The PDK used here is IHP SG13G2 with a modified .lib file: the timing, capacitance and power values were changed, while the .lef, .gds and wire RC files are unchanged. All results below are for the modified .lib, and differ from what the original PDK gives.

`src/rtl/spi_ram_ctrl.sv`:
```
// rtl/spi_ram_ctrl.sv - command-decoded single-port RAM behind the SPI slave
// Define SPI_RAM_AUTO_INC_EN to post-increment wr_ptr/rd_ptr on WRITE/READ.
module spi_ram_ctrl #(
  parameter int DATA_W     = 8,
  parameter int ADDR_W     = 8,
  parameter int RD_LATENCY = 1
) (
  input  logic              clk,
  input  logic              rst_n,
  input  logic [DATA_W+1:0] din,
  input  logic              rx_valid,
  output logic [DATA_W-1:0] dout,
  output logic              tx_valid,
  input  logic              tx_ready,
  output logic              busy,
  output logic              overrun
);

  typedef enum logic [1:0] {
    CMD_SET_WR = 2'b00,
    CMD_WRITE  = 2'b01,
    CMD_SET_RD = 2'b10,
    CMD_READ   = 2'b11
  } cmd_e;

`ifdef SPI_RAM_AUTO_INC_EN
  localparam logic [ADDR_W-1:0] PTR_STEP = ADDR_W'(1);
`else
  localparam logic [ADDR_W-1:0] PTR_STEP = '0;
`endif

  logic [DATA_W-1:0] mem [0:(1<<ADDR_W)-1];
  logic [ADDR_W-1:0] wr_ptr;
  logic [ADDR_W-1:0] rd_ptr;
  logic              stage_valid;
  logic [DATA_W-1:0] stage_data;
  cmd_e              cmd;
  logic [DATA_W-1:0] payload;
  logic [DATA_W-1:0] mem_word;
  logic              rd_accept;

  assign cmd       = cmd_e'(din[DATA_W+1:DATA_W]);
  assign payload   = din[DATA_W-1:0];
  assign mem_word  = mem[rd_ptr];
  // A read may start on the very edge that completes the previous handshake.
  assign busy      = ((RD_LATENCY == 2) && stage_valid) || (tx_valid && !tx_ready);
  assign rd_accept = rx_valid && (cmd == CMD_READ) && !busy;

  always_ff @(posedge clk) begin
    if (rst_n && rx_valid && (cmd == CMD_WRITE)) begin
      mem[wr_ptr] <= payload;
    end
  end

  always_ff @(posedge clk) begin
    if (!rst_n) begin
      wr_ptr      <= '0;
      rd_ptr      <= '0;
      dout        <= '0;
      tx_valid    <= 1'b0;
      overrun     <= 1'b0;
      stage_valid <= 1'b0;
      stage_data  <= '0;
    end else begin
      if (rx_valid) begin
        case (cmd)
          CMD_SET_WR: wr_ptr <= payload[ADDR_W-1:0];
          CMD_WRITE:  wr_ptr <= wr_ptr + PTR_STEP;
          CMD_SET_RD: rd_ptr <= payload[ADDR_W-1:0];
          CMD_READ: begin
            if (busy) overrun <= 1'b1;
            else      rd_ptr  <= rd_ptr + PTR_STEP;
          end
          default: ;
        endcase
      end

      if (tx_valid && tx_ready) begin
        tx_valid <= 1'b0;
      end

      // Memory is sampled in the command cycle so later writes cannot disturb it.
      if (RD_LATENCY == 2) begin
        stage_valid <= rd_accept;
        if (rd_accept) begin
          stage_data <= mem_word;
        end
        if (stage_valid) begin
          tx_valid <= 1'b1;
          dout     <= stage_data;
        end
      end else if (rd_accept) begin
        tx_valid <= 1'b1;
        dout     <= mem_word;
      end
    end
  end

endmodule

```
`config.mk`:
```
export PLATFORM = ihp-sg13g2
export DESIGN_NAME = spi_ram_ctrl
export DESIGN_NICKNAME = d
export VERILOG_FILES = /design/src/rtl/spi_ram_ctrl.sv
export SDC_FILE = /design/constraint.sdc
export NUM_CORES = 2
export LEC_CHECK = 0
export BUFFER_PORTS_ARGS = -buffer_cell sg13g2_buf_1
export CORE_MARGIN = 20
export CORE_UTILIZATION = 56
export CTS_CLUSTER_SIZE = 5
export DETAILED_ROUTE_END_ITERATION = 6
export LIB_FILES = /design/modified/sg13g2_stdcell_typ_1p20V_25C.lib
export PLACE_DENSITY = 0.78
export SLEW_MARGIN = 20
export SYNTH_ARGS = -nofsm -noshare
export SYNTH_HDL_FRONTEND = slang
export SYNTH_SLANG_ARGS = --single-unit
```
`constraint.sdc`:
```
create_clock -name clk -period 2.1 [get_ports clk]
set_input_delay 0 -clock clk [delete_from_list [all_inputs] [get_ports clk]]
set_output_delay 0 -clock clk [all_outputs]
set_load 0.02 [all_outputs]
```
`ihp-sg13g2_excerpts/config.mk`:
```
# From ihp-sg13g2/config.mk (excerpt)
# A value set with ?= is a default, which the design's own settings replace.
export DONT_USE_CELLS += \
sg13g2_lgcp_1 \
sg13g2_sighold \
sg13g2_slgcp_1 \
sg13g2_dfrbp_2
export MIN_ROUTING_LAYER    ?= Metal2
export MAX_ROUTING_LAYER    ?= Metal5
```
`ihp-sg13g2_excerpts/tech.lef`:
```
# From ihp-sg13g2/lef/sg13g2_tech.lef (excerpt)
LAYER Metal2
  TYPE ROUTING ;
  DIRECTION VERTICAL ;
  PITCH 0.48 ;
  WIDTH 0.20 ;
END Metal2
LAYER Metal3
  TYPE ROUTING ;
  DIRECTION HORIZONTAL ;
  PITCH 0.42 ;
  WIDTH 0.20 ;
END Metal3
LAYER Metal4
  TYPE ROUTING ;
  DIRECTION VERTICAL ;
  PITCH 0.48 ;
  WIDTH 0.20 ;
END Metal4
LAYER Metal5
  TYPE ROUTING ;
  DIRECTION HORIZONTAL ;
  PITCH 0.42 ;
  WIDTH 0.20 ;
END Metal5
# From ihp-sg13g2/lef/sg13g2_stdcell.lef (excerpt)
SITE CoreSite
  CLASS CORE ;
  SIZE 0.48 BY 3.78 ;
END CoreSite
```
`ihp-sg13g2_excerpts/setRC.tcl`:
```
# From ihp-sg13g2/setRC.tcl (excerpt)
# Resistance in kohm and capacitance in pF, per um of wire. Final timing uses extracted values instead.
set_layer_rc -layer Metal2 -resistance 2.53519E-03 -capacitance 1.69121E-04
set_layer_rc -layer Metal3 -resistance 1.54329E-03 -capacitance 1.82832E-04
set_layer_rc -layer Metal4 -resistance 6.31424E-04 -capacitance 1.66454E-04
set_layer_rc -layer Metal5 -resistance 6.84051E-04 -capacitance 8.57431E-05
set_wire_rc -signal -resistance 2.07259E-03 -capacitance 1.73072E-04
set_wire_rc -clock -resistance 2.48603E-03 -capacitance 1.44812E-04
```
`ihp-sg13g2_excerpts/modified/cells.lib`:
```
/* modified .lib (not the original values) */
/* An excerpt, not the whole library; the values are the modified ones that the flow read. It holds,
   for a selection of cell families, the type with the most total area after synthesis. It also
   covers part of the worst setup path after layout. Delay tables are given for some arcs of that
   path, cut to the rows and columns near its slews and loads. Of an arc's conditions, only those
   that set its delay on the path are kept. The other tables are samples, cut to their first index
   points. Other cells, attributes and tables are omitted. */
/* /design/modified/sg13g2_stdcell_typ_1p20V_25C.lib (modified) */
library (sg13g2_stdcell_typ_1p20V_25C) {
  delay_model : table_lookup;
  capacitive_load_unit (1,pf);
  leakage_power_unit : "1pW";
  time_unit : "1ns";
  voltage_unit : "1V";
  nom_voltage : 1.2;
  power_lut_template (POWER_7x7ds1) {
    variable_1 : input_transition_time;
    variable_2 : total_output_net_capacitance;
  }
  lu_table_template (TIMING_DELAY_7x7ds1) {
    variable_1 : input_net_transition;
    variable_2 : total_output_net_capacitance;
  }
  power_lut_template (passive_POWER_7x1ds1) {
    variable_1 : input_transition_time;
  }
  cell (sg13g2_a21oi_2) {
    area : 14.5152;
    pin (Y) {
      direction : "output";
      function : "!((A1*A2)+B1)";
      max_capacitance : 0.6;
      timing () {
        related_pin : "A1";
        timing_sense : negative_unate;
        timing_type : combinational;
        cell_fall (TIMING_DELAY_7x7ds1) {
          index_1 ("0.0186, 0.0966");
          index_2 ("0.001, 0.0468");
          values ( \
            "0.0703843, 0.260577", \
            "0.124262, 0.342537" \
          );
        }
      }
      timing () {
        related_pin : "B1";
        timing_sense : negative_unate;
        timing_type : combinational;
        when : "(A1 * !A2)";
        cell_rise (TIMING_DELAY_7x7ds1) {
          index_1 ("0.0966, 0.174");
          index_2 ("0.001, 0.0468");
          values ( \
            "0.128806, 0.414246", \
            "0.158279, 0.480353" \
          );
        }
      }
    }
    pin (A1) {
      direction : "input";
      capacitance : 0.00621995;
      rise_capacitance : 0.00616118;
      fall_capacitance : 0.00627872;
    }
    pin (A2) {
      direction : "input";
      capacitance : 0.0065059;
      rise_capacitance : 0.00660336;
      fall_capacitance : 0.00640844;
    }
    pin (B1) {
      direction : "input";
      capacitance : 0.00603492;
      rise_capacitance : 0.00618637;
      fall_capacitance : 0.00588346;
    }
  }
  cell (sg13g2_a221oi_1) {
    area : 14.5152;
    cell_leakage_power : 167.327;
    pin (Y) {
      direction : "output";
      function : "!((A1*A2)+(B1*B2)+C1)";
      max_capacitance : 0.3;
    }
    pin (A1) {
      direction : "input";
      capacitance : 0.00317421;
      rise_capacitance : 0.00314714;
      fall_capacitance : 0.00320128;
    }
    pin (A2) {
      direction : "input";
      capacitance : 0.00321264;
      rise_capacitance : 0.00326431;
      fall_capacitance : 0.00316098;
    }
    pin (B1) {
      direction : "input";
      capacitance : 0.00312925;
      rise_capacitance : 0.00312034;
      fall_capacitance : 0.00313815;
    }
    pin (B2) {
      direction : "input";
      capacitance : 0.00323203;
      rise_capacitance : 0.00330122;
      fall_capacitance : 0.00316286;
    }
    pin (C1) {
      direction : "input";
      capacitance : 0.00305581;
      rise_capacitance : 0.00313871;
      fall_capacitance : 0.00297292;
    }
  }
  cell (sg13g2_and2_1) {
    area : 9.072;
    cell_leakage_power : 114.216;
    pin (X) {
      direction : "output";
      function : "(A*B)";
      max_capacitance : 0.3;
      timing () {
        related_pin : "A";
        timing_sense : positive_unate;
        timing_type : combinational;
        cell_rise (TIMING_DELAY_7x7ds1) {
          index_1 ("0.0186, 0.0966, 0.174");
          index_2 ("0.001, 0.0234, 0.039");
          values ( \
            "0.121987, 0.248551, 0.328964", \
            "0.181216, 0.309571, 0.389844", \
            "0.220084, 0.349959, 0.430648" \
          );
        }
      }
    }
    pin (A) {
      direction : "input";
      capacitance : 0.00180522;
      rise_capacitance : 0.0018065;
      fall_capacitance : 0.00180393;
    }
    pin (B) {
      direction : "input";
      capacitance : 0.00180065;
      rise_capacitance : 0.00183854;
      fall_capacitance : 0.00176275;
    }
  }
  cell (sg13g2_buf_1) {
    area : 7.2576;
    cell_leakage_power : 141.206;
    pin (X) {
      direction : "output";
      function : "A";
      max_capacitance : 0.3;
      timing () {
        related_pin : "A";
        timing_sense : positive_unate;
        timing_type : combinational;
        cell_rise (TIMING_DELAY_7x7ds1) {
          index_1 ("0.0186, 0.0966, 0.174");
          index_2 ("0.001, 0.0234, 0.039");
          values ( \
            "0.0521859, 0.121081, 0.166836", \
            "0.087123, 0.156689, 0.202519", \
            "0.108977, 0.179318, 0.22506" \
          );
        }
      }
      internal_power () {
        related_pin : "A";
        rise_power (POWER_7x7ds1) {
          index_1 ("0.0186, 0.0966");
          index_2 ("0.001, 0.0234, 0.039");
          values ( \
            "0.00531441, 0.00569571, 0.00568592", \
            "0.00506204, 0.00537457, 0.005446" \
          );
        }
      }
    }
    pin (A) {
      direction : "input";
      capacitance : 0.00158437;
      rise_capacitance : 0.00160491;
      fall_capacitance : 0.00156383;
    }
  }
  cell (sg13g2_buf_4) {
    area : 14.5152;
    pin (X) {
      direction : "output";
      function : "A";
      max_capacitance : 1.2;
      timing () {
        related_pin : "A";
        timing_sense : positive_unate;
        timing_type : combinational;
        cell_rise (TIMING_DELAY_7x7ds1) {
          index_1 ("0.0186, 0.0966, 0.174");
          index_2 ("0.001, 0.0936");
          values ( \
            "0.0744058, 0.153796", \
            "0.11819, 0.198822", \
            "0.149172, 0.232401" \
          );
        }
      }
    }
    pin (A) {
      direction : "input";
      capacitance : 0.00259151;
      rise_capacitance : 0.00270144;
      fall_capacitance : 0.00248158;
    }
  }
  cell (sg13g2_dfrbpq_1) {
    area : 48.9888;
    cell_leakage_power : 459.464;
    pin (Q) {
      direction : "output";
      function : "IQ";
      max_capacitance : 0.3;
    }
    pin (CLK) {
      direction : "input";
      capacitance : 0.00218805;
      rise_capacitance : 0.00234579;
      fall_capacitance : 0.00200402;
      internal_power () {
        rise_power (passive_POWER_7x1ds1) {
          index_1 ("0.0186, 0.0966");
          values ( \
            "0.0134771, 0.0130058" \
          );
        }
      }
    }
    pin (D) {
      direction : "input";
      capacitance : 0.0011215;
      rise_capacitance : 0.00111353;
      fall_capacitance : 0.00112948;
    }
    pin (RESET_B) {
      direction : "input";
      capacitance : 0.00401846;
      rise_capacitance : 0.00402631;
      fall_capacitance : 0.00401192;
    }
    ff (IQ,IQN) {
      clear : "RESET_B'";
      clocked_on : "CLK";
      next_state : "D";
    }
  }
  cell (sg13g2_dfrbpq_2) {
    area : 50.8032;
    pin (Q) {
      direction : "output";
      function : "IQ";
      max_capacitance : 0.6;
      timing () {
        related_pin : "CLK";
        timing_sense : non_unate;
        timing_type : rising_edge;
        cell_rise (TIMING_DELAY_7x7ds1) {
          index_1 ("0.0186, 0.0966, 0.174");
          index_2 ("0.001, 0.0468, 0.078");
          values ( \
            "0.194276, 0.277524, 0.328053", \
            "0.237832, 0.321071, 0.371561", \
            "0.267629, 0.350849, 0.401292" \
          );
        }
      }
    }
    pin (CLK) {
      direction : "input";
      capacitance : 0.00219546;
      rise_capacitance : 0.00235347;
      fall_capacitance : 0.00201111;
    }
    pin (D) {
      direction : "input";
      capacitance : 0.00112439;
      rise_capacitance : 0.00111653;
      fall_capacitance : 0.00113226;
    }
    pin (RESET_B) {
      direction : "input";
      capacitance : 0.00405327;
      rise_capacitance : 0.00406145;
      fall_capacitance : 0.00404645;
    }
    ff (IQ,IQN) {
      clear : "RESET_B'";
      clocked_on : "CLK";
      next_state : "D";
    }
  }
  cell (sg13g2_inv_1) {
    area : 5.4432;
    cell_leakage_power : 81.2741;
    pin (Y) {
      direction : "output";
      function : "!(A)";
      max_capacitance : 0.3;
      timing () {
        related_pin : "A";
        timing_sense : negative_unate;
        timing_type : combinational;
        cell_rise (TIMING_DELAY_7x7ds1) {
          index_1 ("0.0186, 0.0966, 0.174");
          index_2 ("0.001, 0.0234, 0.039");
          values ( \
            "0.0234438, 0.0967825, 0.146076", \
            "0.0454101, 0.145212, 0.19647", \
            "0.0563836, 0.183574, 0.24081" \
          );
        }
      }
    }
    pin (A) {
      direction : "input";
      capacitance : 0.0029248;
      rise_capacitance : 0.00297758;
      fall_capacitance : 0.00287202;
    }
  }
  cell (sg13g2_mux2_1) {
    area : 18.144;
    cell_leakage_power : 371.972;
    pin (X) {
      direction : "output";
      function : "(!S*A0)+(S*A1)";
      max_capacitance : 0.3;
      internal_power () {
        related_pin : "S";
        rise_power (POWER_7x7ds1) {
          index_1 ("0.0186, 0.0966, 0.174");
          index_2 ("0.001, 0.0234");
          values ( \
            "0.0154305, 0.0160775", \
            "0.0152752, 0.0158894", \
            "0.0152222, 0.015716" \
          );
        }
      }
    }
    pin (A0) {
      direction : "input";
      capacitance : 0.00219663;
      rise_capacitance : 0.00223018;
      fall_capacitance : 0.00216308;
    }
    pin (A1) {
      direction : "input";
      capacitance : 0.00227884;
      rise_capacitance : 0.00231225;
      fall_capacitance : 0.00224543;
    }
    pin (S) {
      direction : "input";
      capacitance : 0.00398974;
      rise_capacitance : 0.00402631;
      fall_capacitance : 0.00395318;
    }
  }
  cell (sg13g2_mux4_1) {
    area : 38.1024;
    pin (X) {
      direction : "output";
      function : "(A0*(!S0*!S1))+(A1*(S0*!S1))+(A2*(!S0*S1))+(A3*(S0*S1))";
      max_capacitance : 0.3;
      timing () {
        related_pin : "S0";
        timing_sense : negative_unate;
        timing_type : combinational;
        when : "(A2 * !A3 * S1)";
        cell_fall (TIMING_DELAY_7x7ds1) {
          index_1 ("0.0186, 0.0966");
          index_2 ("0.001, 0.0234");
          values ( \
            "0.214319, 0.303357", \
            "0.257871, 0.346754" \
          );
        }
      }
    }
    pin (A0) {
      direction : "input";
      capacitance : 0.0021981;
      rise_capacitance : 0.00223245;
      fall_capacitance : 0.00216375;
    }
    pin (A1) {
      direction : "input";
      capacitance : 0.00218019;
      rise_capacitance : 0.00221243;
      fall_capacitance : 0.00214796;
    }
    pin (A2) {
      direction : "input";
      capacitance : 0.00219703;
      rise_capacitance : 0.00223001;
      fall_capacitance : 0.00216405;
    }
    pin (A3) {
      direction : "input";
      capacitance : 0.00224582;
      rise_capacitance : 0.00227788;
      fall_capacitance : 0.00221375;
    }
    pin (S0) {
      direction : "input";
      capacitance : 0.00651654;
      rise_capacitance : 0.00776622;
      fall_capacitance : 0.00526685;
    }
    pin (S1) {
      direction : "input";
      capacitance : 0.00396426;
      rise_capacitance : 0.00400791;
      fall_capacitance : 0.00392061;
    }
  }
  cell (sg13g2_nand2_1) {
    area : 7.2576;
    cell_leakage_power : 103.994;
    pin (Y) {
      direction : "output";
      function : "!(A*B)";
      max_capacitance : 0.3;
      timing () {
        related_pin : "A";
        timing_sense : negative_unate;
        timing_type : combinational;
        cell_rise (TIMING_DELAY_7x7ds1) {
          index_1 ("0.0186, 0.0966, 0.174");
          index_2 ("0.001, 0.0234, 0.039");
          values ( \
            "0.0304421, 0.116393, 0.174329", \
            "0.0585655, 0.173547, 0.23355", \
            "0.0726003, 0.218833, 0.286002" \
          );
        }
      }
    }
    pin (A) {
      direction : "input";
      capacitance : 0.00219331;
      rise_capacitance : 0.00222501;
      fall_capacitance : 0.00216161;
    }
    pin (B) {
      direction : "input";
      capacitance : 0.00226337;
      rise_capacitance : 0.00235298;
      fall_capacitance : 0.00217375;
    }
  }
  cell (sg13g2_nor2_1) {
    area : 7.2576;
    cell_leakage_power : 82.0943;
    pin (Y) {
      direction : "output";
      function : "!(A+B)";
      max_capacitance : 0.3;
    }
    pin (A) {
      direction : "input";
      capacitance : 0.0022501;
      rise_capacitance : 0.00222901;
      fall_capacitance : 0.00227119;
    }
    pin (B) {
      direction : "input";
      capacitance : 0.0021601;
      rise_capacitance : 0.00221465;
      fall_capacitance : 0.00210555;
    }
  }
  cell (sg13g2_nor4_2) {
    area : 21.7728;
    pin (Y) {
      direction : "output";
      function : "!(A+B+C+D)";
      max_capacitance : 0.6;
      timing () {
        related_pin : "C";
        timing_sense : negative_unate;
        timing_type : combinational;
        cell_rise (TIMING_DELAY_7x7ds1) {
          index_1 ("0.0186, 0.0966");
          index_2 ("0.001, 0.0468, 0.078");
          values ( \
            "0.104298, 0.417817, 0.628081", \
            "0.131288, 0.447597, 0.658497" \
          );
        }
      }
    }
    pin (A) {
      direction : "input";
      capacitance : 0.00426157;
      rise_capacitance : 0.00421234;
      fall_capacitance : 0.0043108;
    }
    pin (B) {
      direction : "input";
      capacitance : 0.0042307;
      rise_capacitance : 0.00421786;
      fall_capacitance : 0.00424353;
    }
    pin (C) {
      direction : "input";
      capacitance : 0.00419732;
      rise_capacitance : 0.00421811;
      fall_capacitance : 0.00417654;
    }
    pin (D) {
      direction : "input";
      capacitance : 0.00409514;
      rise_capacitance : 0.00423182;
      fall_capacitance : 0.00395845;
    }
  }
  cell (sg13g2_o21ai_1) {
    area : 9.072;
    cell_leakage_power : 87.3816;
    pin (Y) {
      direction : "output";
      function : "!((A1+A2)*B1)";
      max_capacitance : 0.3;
      timing () {
        related_pin : "A1";
        timing_sense : negative_unate;
        timing_type : combinational;
        cell_rise (TIMING_DELAY_7x7ds1) {
          index_1 ("0.0186, 0.0966");
          index_2 ("0.001, 0.0234, 0.039");
          values ( \
            "0.0848887, 0.284006, 0.42035", \
            "0.121092, 0.325161, 0.461863" \
          );
        }
      }
    }
    pin (A1) {
      direction : "input";
      capacitance : 0.00360756;
      rise_capacitance : 0.00370667;
      fall_capacitance : 0.00350844;
    }
    pin (A2) {
      direction : "input";
      capacitance : 0.00357444;
      rise_capacitance : 0.00377447;
      fall_capacitance : 0.00337442;
    }
    pin (B1) {
      direction : "input";
      capacitance : 0.0034343;
      rise_capacitance : 0.00353059;
      fall_capacitance : 0.00333801;
    }
  }
  cell (sg13g2_or2_1) {
    area : 9.072;
    cell_leakage_power : 128.682;
    pin (X) {
      direction : "output";
      function : "(A+B)";
      max_capacitance : 0.3;
      timing () {
        related_pin : "A";
        timing_sense : positive_unate;
        timing_type : combinational;
        cell_rise (TIMING_DELAY_7x7ds1) {
          index_1 ("0.0186, 0.0966");
          index_2 ("0.001, 0.0234");
          values ( \
            "0.057494, 0.124788", \
            "0.095401, 0.163229" \
          );
        }
      }
    }
    pin (A) {
      direction : "input";
      capacitance : 0.00199969;
      rise_capacitance : 0.00199203;
      fall_capacitance : 0.00200733;
    }
    pin (B) {
      direction : "input";
      capacitance : 0.00186067;
      rise_capacitance : 0.00190266;
      fall_capacitance : 0.00181867;
    }
  }
  cell (sg13g2_tiehi) {
    area : 7.2576;
    cell_leakage_power : 40.0656;
    pin (L_HI) {
      direction : "output";
      function : "1";
    }
  }
}
```
# results with the modified .lib
* Cells and area after synthesis, for the excerpt's cell types *
cells by type
  cell type         count  area of all instances (sq um)
  dfrbpq_1          2074   101602.8
  mux2_1            2170   39372.5
  mux4_1            481    18327.3
  buf_1             574    4165.9
  nand2_1           264    1916.0
  buf_4             102    1480.6
  nor2_1            182    1320.9
  o21ai_1           135    1224.7
  a221oi_1          54     783.8
  and2_1            35     317.5
  or2_1             23     208.7
  inv_1             16     87.1
  tiehi             1      7.3
  other types (19)  638    6513.3
  all cells         6749   177328.2

* Worst setup path after layout, arc by arc *
Loads are pin plus wire capacitance. Wire resistance can move a delay away from a plain table lookup.

start of the path
  path kind = register to register
  launch clock arrival = 0.4384 ns

arcs
  cell type  timing arc  edge in and out  input wire delay (ns)  input slew (ns)  fanout  load capacitance (pF)  cell delay (ns)  arrival at the output (ns)
  dfrbpq_2   CLK -> Q    rise -> rise     0.0000                 0.0211           4       0.0534                 0.2892           0.7276
  buf_16     A -> X      rise -> rise     0.0007                 0.1336           5       0.0887                 0.1264           0.8546
  buf_1      A -> X      rise -> rise     0.0035                 0.0414           5       0.0252                 0.1363           0.9945
  buf_4      A -> X      rise -> rise     0.0004                 0.1140           3       0.0356                 0.1553           1.1502
  mux4_1     S0 -> X     rise -> fall     0.0005                 0.0560           1       0.0196                 0.3086           1.4593
  a22oi_1    B2 -> Y     fall -> rise     0.0004                 0.1025           1       0.0047                 0.1975           1.6572
  buf_2      A -> X      rise -> rise     0.0000                 0.1670           1       0.0130                 0.1412           1.7984
  a21oi_2    A1 -> Y     rise -> fall     0.0002                 0.0447           1       0.0257                 0.1957           1.9944
  buf_2      A -> X      fall -> fall     0.0008                 0.2017           1       0.0269                 0.1721           2.1673
  nor4_2     C -> Y      fall -> rise     0.0011                 0.0608           1       0.0155                 0.2187           2.3871
  nor2_2     B -> Y      rise -> fall     0.0004                 0.2162           1       0.0251                 0.1438           2.5312
  a21oi_2    B1 -> Y     fall -> rise     0.0009                 0.0973           1       0.0161                 0.2234           2.7555
  a21oi_2    A2 -> Y     rise -> fall     0.0003                 0.1916           1       0.0017                 0.1782           2.9340

end of the path
  arrival = 2.9340 ns
  required time = 2.3478 ns
  slack = -0.5863 ns

# results with the modified .lib
==> summary.txt <==
Status = complete, but fails checks
Violations in the final reports = max-fanout violations, negative setup slack
Type of the worst min-delay path = input port to flop
Pin count of the biggest net entering global routing = 17
Seq cells post-synth = 2,074
Setup slack of the critical path after layout = -0.5863 ns
Setup TNS after final layout = -3.881 ns
Fraction of synthesized cell area taken by the top area cell type = 0.5730
Final Net Count = 10,080
CP Data Arrival Time = 2.93 ns
Buffer and inverter count on the worst path = 5
Std-Cell Core Area = 0.3147 mm2
Number of global-route vias before repair = 68,230
Top-level I/O count = 25
Standard-cell row count = 148
Highest achievable clock rate = 0.3723 GHz
Initial antenna violation count = 6
Routed wire length = 419,200 um
Number of input and output port buffers inserted = 24
Bufs on Longest Clock Path = 4
Most instantiated flip-flop cell in the synthesis netlist = sg13g2_dfrbpq_1
Wl on Metal2 = 207,100 um
Clock insertion delay at the later pin of the skew report = 0.45 ns
Antenna diode instance count = 0
Unrepaired setup endpoints after global routing = true
Via count = 65,870
Leakage power total = 6692 nW
Global placement routability congestion = 0.5362
Fraction of the mapped netlist area in compound gates = 0.01853
Max-slew violation total from the final report = 0
Most used standard cell by instance count after synthesis = sg13g2_mux2_1
Multiplexer area fraction after synthesis = 0.3254
TritonCTS Buffers = 496
Max H-tree Level = 6
Detailed Routing Iterations Pass 1 = 5
Top cell family by delay on the critical path = compound AO/OA/AOI/OAI gates
Cell-by-cell listing of the critical path = buf_16, buf_1, buf_4, mux4_1, a22oi_1, buf_2, a21oi_2, buf_2, nor4_2, nor2_2, a21oi_2, a21oi_2
Nature of the critical path startpoint = flop
Placed wire-length estimate = 305,000 um
Count of nets left with antenna violations after detail routing = 0
Final worst clock skew = 0.01280 ns
Cell depth of the worst min-delay path = 3
Number of synthesis warnings = 1
Maximum vdd ir drop = 15.03 mV
Per-cell via count in the routed design = 6.524
Wire length of the first global-routing pass = 593,600 um
Global-route total usage across every layer = 0.1440
Cell type contributing the most total cell area after synthesis = sg13g2_dfrbpq_1
Pins over their fanout limit = 1
Total of endpoints with negative setup slack in the final report = 14
Die extent in y = 602.7 um
Simple-gate portion of the synthesized area = 0.03997
Drc violations = 0
WP data required = 2.35 ns
Mean area per synthesized cell = 26.28 um2
Post-detailed-route wirelength per cell = 41.52 um
Most used cell, CP = sg13g2_a21oi_2
Final critical-path share of the clock period = 1.279
Final hold vios = 0
Ranking of synthesized cells by instance count = 2,170 x sg13g2_mux2_1, 2,074 x sg13g2_dfrbpq_1, 574 x sg13g2_buf_1, 481 x sg13g2_mux4_1, 264 x sg13g2_nand2_1
Crit Path Max Fanout = 5
Pre-CTS setup slack = -1.153 ns
Clock transition at path regs = 0.02 ns
Stages on the worst setup path = 12
Portion of the post-synthesis area used by sequential elements = 0.5730
Worst slew margin = 0.7400
TritonCTS clock tree = done
Synthesized netlist cell count = 6,749
Tap cells = 0
Finished Core Util = 0.7137
CP peak stage delay = 0.31 ns
GRT Residual Overflow = 0
Cell area after synthesis = 0.1773 mm2
Routed length on Metal4 = 30,910 um
Cells on worst reg2reg path = 12
Crit. End Element = flop
Synth unique cells = 32
Sum of internal, switching and leakage power = 115.3 mW
MaxCap Viol Count = 0
Worst Tran Pin Value = 0.6518 ns
Setup Crit Path Kind = flop to flop
Fraction of synthesized cell area in xor and xnor cells = 0
Largest family of logic cells by synthesized area = multiplexers
Metal3 WL = 179,800 um
TritonCTS sink count = 2,074
Final period demand of the worst path = 2.686 ns
Top cells by area, synth = sg13g2_dfrbpq_1 57%, sg13g2_mux2_1 22%, sg13g2_mux4_1 10%
Power density normalized to cell area = 513.4 mW/mm2
Post-Route Hold Slack = 0.1310 ns
Starting density of the core = 0.5635
Chip Width = 602.7 um
Share of cells above drive strength 1 = 0.1350
Initial drt markers = 4,876
Buffer type at the clock tree root = sg13g2_buf_16
DIE AREA = 0.3633 mm2
Uppermost signal routing layer after detailed routing = Metal5
Layout area overhead = 26.67%
Crit path max-delay cell type = sg13g2_mux4_1
## registers in the layout (all words and copies together), names as in the netlist
name and flops:
mem 2048, overrun 1, tx_valid 1, rd_ptr 8
dout 8, wr_ptr 8
## worst register-to-register path, delay by kind of cell, from the launching register on
kind                   cells  stage delay [ns]
muxes                      1             0.31
DFF                        1             0.29
AOI/OAI and AO/OA          4             0.80
buffers and inverters      5             0.74
and+or+nand+nor            2             0.36
## per-layer routing
| layer | vias up | GRT usage |
|---|---|---|
| Metal1 | 31250 | - |
| Metal2 | 31770 | 0.3444 |
| Metal4 | 123 | 0.01649 |
| Metal5 | - | 0.0007594 |
| Metal3 | 2738 | 0.2262 |
## cell usage in the layout, fill, tap and decap left out, drive strengths merged, types with 16 or more instances in the layout
cell type / Yosys / routed
mux2: 2170 / 2170
buf: 850 / 2115
tiehi: 1 / 2074
dfrbpq: 2074 / 2074
mux4: 481 / 481
nand2: 264 / 264
nor2: 182 / 182
nand2b: 138 / 138
o21ai: 135 / 135
nand3: 64 / 64
a22oi: 58 / 58
a221oi: 54 / 54
a21oi: 49 / 49
nor2b: 44 / 44
and2: 35 / 35
nand4: 28 / 28
or2: 23 / 23
nor3: 21 / 21
a21o: 16 / 16
inv: 16 / 16
## stage by stage
step	cell area, um2	instances
2_1_floorplan	192400	8822
3_3_place_gp	197200	9514
3_5_place_dp	197200	9514
4_1_cts	223400	10080
5_1_grt	224600	10100
6_report	224600	10100
## worst paths after layout
path | start | end | slack [ns]
min | din[3] | mem[211][3] | 0.13
max | rd_ptr[2] | dout[0] | -0.59
min reg2reg | mem[183][7] | mem[183][7] | 0.35
max reg2reg | rd_ptr[2] | dout[0] | -0.59
## layout make-up
cell class              instances  area [um2]
inverters                      16       92.53
flip-flops and latches       2074      101600
repair buffers               1595       15510
tie cells                    2074       15050
multi-input cells            3808       68340
clock buffers                 530       24010
fillers                     11890       90100
## power by group
group | switching (mW) | internal [mW] | total (mW)
combinational | 1.78 | 1.93 | 3.72
sequential | 0.0692 | 65.6 | 65.7
clock | 12.0 | 33.9 | 45.9
## repair_timing
action                     4_1_cts  5_1_grt
hold endpoints to repair        13        0
pin swaps                       91       54
setup buffers                   26       23
hold buffers                    10        0
setup endpoints to repair       97      115
resized for setup              329      136
## cell families after synthesis
logic type / count (synthesis)
AOI/OAI and AO/OA: 312
muxes: 2651
DFF: 2074
buffers and inverters: 866
other: 1
and+or+nand+nor: 845
No activity file was read; power rests on OpenSTA's default activity.
